--- src/rtl/rtc_pkg.sv ---
// Shared types and sizing helpers for the stopwatch count/latch core.
package rtc_pkg;

  localparam int COUNT_WIDTH_DEF = 24;

  typedef enum logic {RD_IDLE, RD_SEND} rd_state_t;

  function automatic int rd_bytes(input int count_width);
    return count_width / 8;
  endfunction

  // A single-byte frame still needs a 1-bit index register.
  function automatic int idx_width(input int n);
    return (n > 1) ? $clog2(n) : 1;
  endfunction

endpackage

--- src/rtl/rtc_count_latch_if.sv ---
// Byte readout stream (valid/ready) from the count core toward display/UART.
interface rtc_count_latch_if;
  logic       rd_valid;
  logic [7:0] rd_data;
  logic       rd_last;
  logic       rd_ready;

  modport master (output rd_valid, output rd_data, output rd_last, input rd_ready);
  modport slave  (input rd_valid, input rd_data, input rd_last, output rd_ready);
endinterface

--- src/rtl/rtc_prescaler.sv ---
// Divides the system clock into count ticks; phase is held while disabled.
module rtc_prescaler #(
  parameter int PRESCALE = 1
) (
  input  logic i_clk,
  input  logic i_rst_n,
  input  logic i_clear,
  input  logic i_enable,
  output logic o_tick
);
  localparam int PW = (PRESCALE > 1) ? $clog2(PRESCALE) : 1;
  localparam logic [PW-1:0] LAST = PW'(PRESCALE - 1);

  logic [PW-1:0] r_cnt;

  always_ff @(posedge i_clk or negedge i_rst_n) begin
    if (!i_rst_n) begin
      r_cnt <= '0;
    end else if (i_clear) begin
      r_cnt <= '0;
    end else if (i_enable) begin
      r_cnt <= (r_cnt == LAST) ? '0 : r_cnt + PW'(1);
    end
  end

  assign o_tick = i_enable && !i_clear && (r_cnt == LAST);

endmodule

--- src/rtl/rtc_count_latch.sv ---
// Stopwatch count core: prescaled counter, capture on every i_latchcount edge,
// and MSB-first byte serialisation of each captured value.
module rtc_count_latch
  import rtc_pkg::*;
#(
  parameter int COUNT_WIDTH = COUNT_WIDTH_DEF,
  parameter int PRESCALE    = 1
) (
  input  logic                   i_sclk,
  input  logic                   i_reset_n,
  input  logic                   i_countinit,
  input  logic                   i_countenb,
  input  logic                   i_latchcount,
  rtc_count_latch_if.master      rd,
  output logic [COUNT_WIDTH-1:0] o_count,
  output logic [COUNT_WIDTH-1:0] o_latched,
  output logic                   o_overflow
);
  localparam int RD_BYTES = rd_bytes(COUNT_WIDTH);
  localparam int IDX_W    = idx_width(RD_BYTES);
  localparam logic [IDX_W-1:0] LAST_IDX = IDX_W'(RD_BYTES - 1);

  logic                   w_tick;
  logic                   w_latch_evt;
  logic                   w_xfer;
  logic                   r_lc_q;
  rd_state_t              r_state;
  rd_state_t              w_state_nxt;
  logic [COUNT_WIDTH-1:0] r_frame;
  logic [COUNT_WIDTH-1:0] w_frame_nxt;
  logic [IDX_W-1:0]       r_idx;
  logic [IDX_W-1:0]       w_idx_nxt;
  logic                   r_pending;
  logic                   w_pending_nxt;
  logic                   r_rd_valid;
  logic [7:0]             r_rd_data;
  logic                   r_rd_last;

  rtc_prescaler #(.PRESCALE(PRESCALE)) u_prescaler (
    .i_clk    (i_sclk),
    .i_rst_n  (i_reset_n),
    .i_clear  (i_countinit),
    .i_enable (i_countenb),
    .o_tick   (w_tick)
  );

  assign w_latch_evt = (i_latchcount != r_lc_q);
  assign w_xfer      = r_rd_valid && rd.rd_ready;

  always_ff @(posedge i_sclk or negedge i_reset_n) begin
    if (!i_reset_n) begin
      o_count    <= '0;
      o_overflow <= 1'b0;
    end else if (i_countinit) begin
      o_count    <= '0;
      o_overflow <= 1'b0;
    end else if (w_tick) begin
      o_count <= o_count + COUNT_WIDTH'(1);
      if (&o_count) o_overflow <= 1'b1;
    end
  end

  // Capture uses the pre-update count, so a coincident clear or tick is not seen.
  always_ff @(posedge i_sclk or negedge i_reset_n) begin
    if (!i_reset_n) begin
      r_lc_q    <= 1'b0;
      o_latched <= '0;
    end else if (w_latch_evt) begin
      r_lc_q    <= i_latchcount;
      o_latched <= o_count;
    end
  end

  always_comb begin
    w_state_nxt   = r_state;
    w_frame_nxt   = r_frame;
    w_idx_nxt     = r_idx;
    w_pending_nxt = r_pending;
    case (r_state)
      RD_IDLE: begin
        if (w_latch_evt) begin
          w_state_nxt = RD_SEND;
          w_frame_nxt = o_count;
          w_idx_nxt   = LAST_IDX;
        end
      end
      RD_SEND: begin
        if (w_xfer && (r_idx == '0)) begin
          // A fresh event at the frame boundary supersedes any older pending value.
          if (w_latch_evt) begin
            w_frame_nxt   = o_count;
            w_idx_nxt     = LAST_IDX;
            w_pending_nxt = 1'b0;
          end else if (r_pending) begin
            w_frame_nxt   = o_latched;
            w_idx_nxt     = LAST_IDX;
            w_pending_nxt = 1'b0;
          end else begin
            w_state_nxt = RD_IDLE;
          end
        end else begin
          if (w_xfer) w_idx_nxt = r_idx - IDX_W'(1);
          if (w_latch_evt) w_pending_nxt = 1'b1;
        end
      end
      default: w_state_nxt = RD_IDLE;
    endcase
  end

  always_ff @(posedge i_sclk or negedge i_reset_n) begin
    if (!i_reset_n) begin
      r_state    <= RD_IDLE;
      r_frame    <= '0;
      r_idx      <= '0;
      r_pending  <= 1'b0;
      r_rd_valid <= 1'b0;
      r_rd_data  <= 8'h00;
      r_rd_last  <= 1'b0;
    end else begin
      r_state    <= w_state_nxt;
      r_frame    <= w_frame_nxt;
      r_idx      <= w_idx_nxt;
      r_pending  <= w_pending_nxt;
      r_rd_valid <= (w_state_nxt == RD_SEND);
      r_rd_data  <= (w_state_nxt == RD_SEND) ? 8'(w_frame_nxt >> {w_idx_nxt, 3'b000}) : 8'h00;
      r_rd_last  <= (w_state_nxt == RD_SEND) && (w_idx_nxt == '0);
    end
  end

  assign rd.rd_valid = r_rd_valid;
  assign rd.rd_data  = r_rd_data;
  assign rd.rd_last  = r_rd_last;

endmodule
--- src/flat_wrapper.sv ---
// flat-port wrapper written by rule: the top's interface ports become plain ports
module rtc_count_latch_flat import rtc_pkg::*;
#(
  parameter int COUNT_WIDTH = COUNT_WIDTH_DEF,
  parameter int PRESCALE    = 1
)
  (i_sclk, i_reset_n, i_countinit, i_countenb, i_latchcount, o_count, o_latched, o_overflow, rd_rd_valid, rd_rd_data, rd_rd_last, rd_rd_ready);
  rtc_count_latch_if rd_i ();
  input  logic i_sclk;
  input  logic i_reset_n;
  input  logic i_countinit;
  input  logic i_countenb;
  input  logic i_latchcount;
  output logic [COUNT_WIDTH-1:0] o_count;
  output logic [COUNT_WIDTH-1:0] o_latched;
  output logic o_overflow;
  output wire logic [$bits(rd_i.rd_valid)-1:0] rd_rd_valid;
  output wire logic [$bits(rd_i.rd_data)-1:0] rd_rd_data;
  output wire logic [$bits(rd_i.rd_last)-1:0] rd_rd_last;
  input wire logic [$bits(rd_i.rd_ready)-1:0] rd_rd_ready;
  assign rd_rd_valid = rd_i.rd_valid;
  assign rd_rd_data = rd_i.rd_data;
  assign rd_rd_last = rd_i.rd_last;
  assign rd_i.rd_ready = rd_rd_ready;
  rtc_count_latch #(.COUNT_WIDTH(COUNT_WIDTH), .PRESCALE(PRESCALE)) u_core (.i_sclk(i_sclk), .i_reset_n(i_reset_n), .i_countinit(i_countinit), .i_countenb(i_countenb), .i_latchcount(i_latchcount), .rd(rd_i), .o_count(o_count), .o_latched(o_latched), .o_overflow(o_overflow));
endmodule
--- config.mk ---
export PLATFORM = asap7
export DESIGN_NAME = rtc_count_latch_flat
export DESIGN_NICKNAME = d
export VERILOG_FILES = /design/src/rtl/rtc_pkg.sv /design/src/rtl/rtc_count_latch_if.sv /design/src/rtl/rtc_prescaler.sv /design/src/rtl/rtc_count_latch.sv /design/src/flat_wrapper.sv
export SDC_FILE = /design/constraint.sdc
export NUM_CORES = 1
export LEC_CHECK = 0
export BUFFER_PORTS_ARGS = -buffer_cell BUFx2_ASAP7_75t_R
export CAP_MARGIN = 20
export CELL_PAD_IN_SITES_DETAIL_PLACEMENT = 0
export CELL_PAD_IN_SITES_GLOBAL_PLACEMENT = 1
export CORE_AREA = 1.5 1.5 14.2 14.4
export CORNER = BC
export DETAILED_ROUTE_END_ITERATION = 10
export DIE_AREA = 0 0 15.7 15.9
export PLACE_DENSITY = 0.77
export RECOVER_POWER = 50
export SLEW_MARGIN = 20
export SYNTH_ARGS = -nofsm -noshare
export SYNTH_HDL_FRONTEND = slang
export SYNTH_SLANG_ARGS = --single-unit
--- constraint.sdc ---
# times in ps, capacitances in fF
create_clock -name i_sclk -period 240 [get_ports i_sclk]
set_input_delay 24 -clock i_sclk [delete_from_list [all_inputs] [get_ports i_sclk]]
set_output_delay 24 -clock i_sclk [all_outputs]
set_load 1 [all_outputs]
==> impl_metrics.json, run 1 <==
{
  "post-cts-setup-buffers": 0,
  "max-slew-margin-rel": 0.556,
  "seq_area_um2": 33.0,
  "grt_pass1_wl_mm": 2.64,
  "cts_resized": 0,
  "max-clock-path-buffers": 2,
  "cp_data_required_time_ps": 274,
  "wl_m4_um": 152,
  "rsz0062_at_grt": "false",
  "rows": 47,
  "wl_m3_um": 855,
  "cts_tree": "built",
  "cp_top_family": "compound AO/OA/AOI/OAI gates",
  "wirelength_m2_um": 666,
  "drv_slew": 0,
  "synthCells": 537,
  "path_clk_slew_ps": 20,
  "cts_made_buffers": 9,
  "hold_class": "input port to flop",
  "grt_overflow_total": 0,
  "fin_nets": 700,
  "synth_top_cell_area_share": 0.449,
  "antenna_cells": 0,
  "crit_buf_inv": 1,
  "clk_latency_ps": 49,
  "ant_nets": 0,
  "end_kind": "flop",
  "dieArea_um2": 250,
  "multi_input_area_um2": 33.8,
  "grt_start_max_net_pins": 46,
  "die_width_um": 15.7,
  "synth.yosys.seq_area_share": 0.449,
  "finalHoldViolCount": 0,
  "cts_hold_buf": 8,
  "cts_max_level": 3,
  "cts_root_buf": "BUFx4",
  "crit_path_cell_trace": "XNOR2x2 > BUFx2 > AO221x1 > AND4x2 > AO221x1",
  "first_iter_violations": 116,
  "yosysUniqueCellTypes": 37,
  "worstSetupStartpointType": "flop",
  "drv_cap": 0,
  "cp_slowest_cell": "DFFASRHQNx1",
  "io_pins": 65,
  "criticalPathCategory": "flop to flop",
  "tightest_slew_ps": 142,
  "crit_arrival_ps": 262,
  "status": "completed",
  "cp_max_fo": 20,
  "fin_setup_tns_ps": 0,
  "synth-warning-count": 1,
  "post-dp-hpwl_mm": 1.28,
  "skew_ps": 3.61,
  "crit_path_frequent_cell": "AO221x1",
  "topRoutingLayerUsed": "M5",
  "initial_core_util": 0.458,
  "finalCritPeriodShare": 0.947,
  "period_needed_ps": 227,
  "ys.flop_type": "DFFASRHQNx1",
  "synthTopCellsByArea": "DFFASRHQNx1 45%, OA21x2 7.8%, NAND2x1 6.7%",
  "grt_use_total": 0.0840,
  "peakVddDrop_mv": 5.55,
  "gp_congestion": 0.570,
  "port_buffers": 64,
  "setup_violations": 0,
  "power.density_nw_per_um2": 19500,
  "fillers": 903,
  "area_delta_synth_final_pct": 17.4,
  "post_drt_wl_per_cell_um": 2.17,
  "first_pass_iters": 4,
  "synth_async_sr_flop_share": 1.00,
  "finalWirelength_mm": 1.72,
  "drc": 0,
  "viasPerCell": 7.09,
  "die_height_um": 15.9,
  "grt_pass1_vias": 4944,
  "ys_ff_latch": 87,
  "power.total_mw": 1.68,
  "max_clock_freq_ghz": 4.40,
  "crit_path_max_incr_delay_ps": 49,
  "p_leak_nw": 44.2,
  "drive_gt1_frac": 0.366,
  "clock_sinks": 87,
  "fp.coreArea_um2": 160,
  "avgSynthCellArea_um2": 0.137,
  "vias": 5619,
  "yosys.area.top_type": "DFFASRHQNx1",
  "syn-cell-area_um2": 73.5
}
[synth_stat cells, types with 2 or more instances]
master       number
OAI21x1           5
AND3x1           13
AND5x1            3
OA21x2           56
OR2x2             9
AND2x2           29
AO221x1          26
XOR2x2            2
AO222x2           2
BUFx2            31
INVx1            84
DFFASRHQNx1      87
OR4x1            10
NAND2x1          56
OR4x2             2
OR5x1             2
OA211x2          26
NOR2x1           20
BUFx3             6
OR3x1            15
XNOR2x2           7
AO21x1           22
AOI21x1           7
AND4x1            3
OR3x2             2
[placed cells by master (no fill, tap or decap), types with 15 or more instances in the layout]
cell type / Yosys / layout
DFFASRHQNx1: 87 / 87
TIEHIx1: 1 / 87
INVx1: 84 / 84
BUFx2: 31 / 78
NAND2x1: 56 / 56
OA21x2: 56 / 56
AND2x2: 29 / 29
AO221x1: 26 / 26
OA211x2: 26 / 26
AO21x1: 22 / 22
BUFx3: 6 / 21
NOR2x1: 20 / 20
OR3x1: 15 / 15
[state kept, by name, indices dropped and copies added, names as in the netlist]
name,flops
u_core.r_state,1
u_core.rd.rd_last,1
u_core.r_lc_q,1
u_core.r_frame,24
u_core.o_count,24
u_core.rd.rd_data,8
u_core.r_idx,2
u_core.o_latched,24
u_core.o_overflow,1
u_core.r_pending,1
[metal layers]
layer  up-vias  global-route usage
M7           -                   0
M5           0              0.0225
M3         356               0.171
M6           0                   0
M1        2033                   -
M4          54              0.0180
M2        3176               0.196
[area by class of cell]
class / instances / share of cell area
Timing Repair Buffer: 98 / 0.0872
Inverter: 85 / 0.0433
Tap cell: 94 / 0.0318
Multi-Input combinational cell: 326 / 0.392
Tie cell: 87 / 0.0441
Clock inverter: 4 / 0.00389
Clock buffer: 12 / 0.0150
Sequential cell: 87 / 0.382
[cells by family after synthesis]
logic type	after synthesis	synth area share
AND/OR/NAND/NOR	169	0.210
AO/OA/AOI/OAI	148	0.231
buffers and inverters	123	0.0903
flip-flops	87	0.449
XOR/XNOR	9	0.0196
other	1	0.000595
[per-stage QoR]
step	cells	utilization	worst slack, ps	cell area (um^2)	hold slack, ps
2_1_floorplan	623	-	26.9	77.3	7.10
3_3_place_gp	769	0.525	26.1	84.2	29.0
3_5_place_dp	769	0.525	23.1	84.2	29.2
4_1_cts	793	0.539	20.2	86.4	2.54
5_1_grt	793	0.538	7.08	86.3	3.73
6_report	793	0.538	12.8	86.3	4.75
[where the power goes]
group / internal [mW] / leakage (nW) / switching, mW
clock: 0.139 / 1.24 / 0.193
combinational: 0.338 / 33.7 / 0.396
sequential: 0.539 / 9.31 / 0.0755
total: 1.02 / 44.2 / 0.664
[worst register-to-register path, stage delays in order (launching register included)]
cell and delay, ps:
DFFASRHQNx1 49, XNOR2x2 26, BUFx2 38, AO221x1 37
AND4x2 37, AO221x1 27
[path summary, 6_finish.rpt]
path / from / cells past startpoint / slack [ps] / endpoint
setup reg to reg: u_core.r_lc_q / 5 / 13 / u_core.rd.rd_data[5]
hold reg to reg: u_core.o_overflow / 1 / 41 / u_core.o_overflow
setup / recovery: u_core.r_lc_q / 5 / 13 / u_core.rd.rd_data[5]
max in group asynchronous: i_reset_n / 4 / 134 / u_core.r_frame[17]
min in group asynchronous: i_reset_n / 3 / 10 / u_core.r_frame[8]
hold / removal: i_countinit / 3 / 5 / u_core.o_count[14]
No activity file was read; power rests on OpenSTA's default activity.
==> run 2: changes to the inputs <==
--- a/config.mk
+++ b/config.mk
@@ -9,10 +9,11 @@
 export CAP_MARGIN = 20
 export CELL_PAD_IN_SITES_DETAIL_PLACEMENT = 0
 export CELL_PAD_IN_SITES_GLOBAL_PLACEMENT = 1
-export CORE_AREA = 1.5 1.5 14.2 14.4
+export CORE_AREA = 1 1 13.7 13.9
 export CORNER = BC
+export CTS_CLUSTER_DIAMETER = 50
 export DETAILED_ROUTE_END_ITERATION = 10
-export DIE_AREA = 0 0 15.7 15.9
+export DIE_AREA = 0 0 14.7 14.9
 export PLACE_DENSITY = 0.77
 export RECOVER_POWER = 50
 export SLEW_MARGIN = 20
==> run 2 against run 1 <==
- total power rose by 1.0%
- critical path depth did not move
- design area hardly changed
- combinational power grew 2%
- routed wire length rose by 0.75%
- sequential power barely moved
- maximum frequency rose by 3.8%
- critical path type unchanged
- largest cell class unchanged
- highest routed layer unchanged
==> impl_metrics.json, run 2 (synthesis results as in run 1) <==
{
  "status": "completed",
  "hold_class": "input port to flop",
  "grt_pass1_vias": 5007,
  "worstSetupStartpointType": "flop",
  "ant_nets": 0,
  "criticalPathCategory": "flop to flop",
  "peakVddDrop_mv": 5.65,
  "viasPerCell": 7.18,
  "critPathLaunch": "u_core.o_count[2]",
  "crit_path_max_incr_delay_ps": 51,
  "rsz0062_at_grt": "false",
  "die_width_um": 14.7,
  "drv_slew": 0,
  "rr_worst_depth": 5,
  "tightest_slew_ps": 289,
  "drc": 0,
  "post-dp-hpwl_mm": 1.25,
  "layout_common_cells": "87 x DFFASRHQNx1, 87 x TIEHIx1, 84 x INVx1, 76 x BUFx2",
  "top_usage_layer": "M2",
  "period_needed_ps": 219,
  "first_pass_iters": 4,
  "m4_usage": 0.0226,
  "cts_made_buffers": 9,
  "hold-worst-slack_ps": 2.32,
  "critPathCapture": "u_core.o_count[16]",
  "p_leak_nw": 44.4,
  "grt_pass1_wl_mm": 2.67,
  "fin_cells": 789,
  "area_delta_synth_final_pct": 17.4,
  "drv_cap": 0,
  "antenna_cells": 0,
  "port_buffers": 64,
  "cts_root_buf": "BUFx4",
  "crit_arrival_ps": 253,
  "post_drt_wl_per_cell_um": 2.20,
  "fp.coreArea_um2": 160,
  "rows": 47,
  "max-slew-margin-rel": 0.0981,
  "grt_use_m2": 0.233,
  "fillers": 880,
  "fin_setup_tns_ps": 0,
  "grt_overflow_total": 0,
  "finalWirelength_mm": 1.74,
  "gp_congestion": 0.559,
  "setup_violations": 0,
  "place_inst": 769,
  "grt_start_max_net_pins": 75,
  "fin_area_um2": 86.3,
  "cts_resized": 0,
  "cp_slowest_cell": "DFFASRHQNx1",
  "finalCritPeriodShare": 0.912,
  "vias": 5663,
  "clock_sinks": 87,
  "max_clock_freq_ghz": 4.57,
  "max-clock-path-buffers": 2,
  "cp_max_fo": 6,
  "reg_top3": "u_core.o_count (24), u_core.o_latched (24), u_core.r_frame (24)",
  "path_clk_slew_ps": 19,
  "power.total_mw": 1.70,
  "post_dp_cell_area_um2": 84.3,
  "fin_nets": 698,
  "grt_use_total": 0.0971,
  "worstReg2RegEnd": "u_core.o_count[16]",
  "drive_gt1_frac": 0.363,
  "cts_tree": "built",
  "first_iter_violations": 214,
  "io_pins": 65,
  "initial_core_util": 0.458,
  "die_height_um": 14.9,
  "end_kind": "flop",
  "skew_ps": 3.08,
  "finalHoldViolCount": 0,
  "cp_data_required_time_ps": 274,
  "m3_usage": 0.191,
  "cts_max_level": 3,
  "crit_path_cell_trace": "OR5x1 > OR4x2 > OR3x2 > XNOR2x2 > AND2x4",
  "power.density_nw_per_um2": 19700,
  "clk_latency_ps": 48,
  "dieArea_um2": 219,
  "ff2ff_setup_slack_ps": 21,
  "rr_startpoint": "u_core.o_count[2]"
}
run 2: cell count changes in the layout (fill, tap and decap cells not counted):
cell,change
BUFx12,+1
BUFx2,-2
BUFx3,-2
BUFx6f,+3
INVx3,-2
INVx4,-1
INVx5,-1
run 2: final cells by class:
cell class	count	area, um^2	share of cell area
repair buffers	96	7.57	0.0877
tie cells	87	3.81	0.0441
clock buffers	14	1.60	0.0186
flip-flops and latches	87	33.0	0.382
inverters	85	3.73	0.0433
well taps	94	2.74	0.0318
multi-input cells	326	33.8	0.392
run 2: how the worst min path moves through the flow:
stage	cells after the start	start	slack, ps	end
floorplan	0	i_reset_n	7	u_core.o_count[0]
global placement	1	i_reset_n	29	u_core.r_frame[10]
detailed placement	1	i_latchcount	30	u_core.r_lc_q
CTS	3	i_countenb	1	u_core.o_count[1]
global route	3	i_latchcount	0.5	u_core.r_lc_q
finish	3	i_countenb	2	u_core.o_count[1]
run 2: critical path: cells and delay by family (launching register included):
kind / cells / cell delay, ps
xor+xnor: 1 / 23
flops: 1 / 51
simple gates: 4 / 130
run 2: power by group:
part / internal [mW] / total (mW) / switching (mW) / leakage, nW
clock: 0.162 / 0.336 / 0.175 / 1.27
combinational: 0.341 / 0.747 / 0.406 / 33.8
sequential: 0.541 / 0.614 / 0.0739 / 9.31
run 2: through the flow:
stage                     worst slack (ps)  utilization
after floorplan                       26.9            -
after global placement                26.7        0.526
after detailed placement              25.0        0.526
after CTS                             21.4        0.538
after global routing                  16.4        0.538
final                                 21.1        0.538
run 2: per-layer routing:
metal / up-vias / routed length, um
M7: - / 0
M6: 0 / 0
M5: 0 / 52
M4: 60 / 168
M3: 365 / 849
M2: 3211 / 665
M1: 2027 / -
run 2: timing repair:
item	4_1_cts	5_1_grt
hold buffers	5	1
endpoints found under the hold margin	20	2
setup buffers	0	0
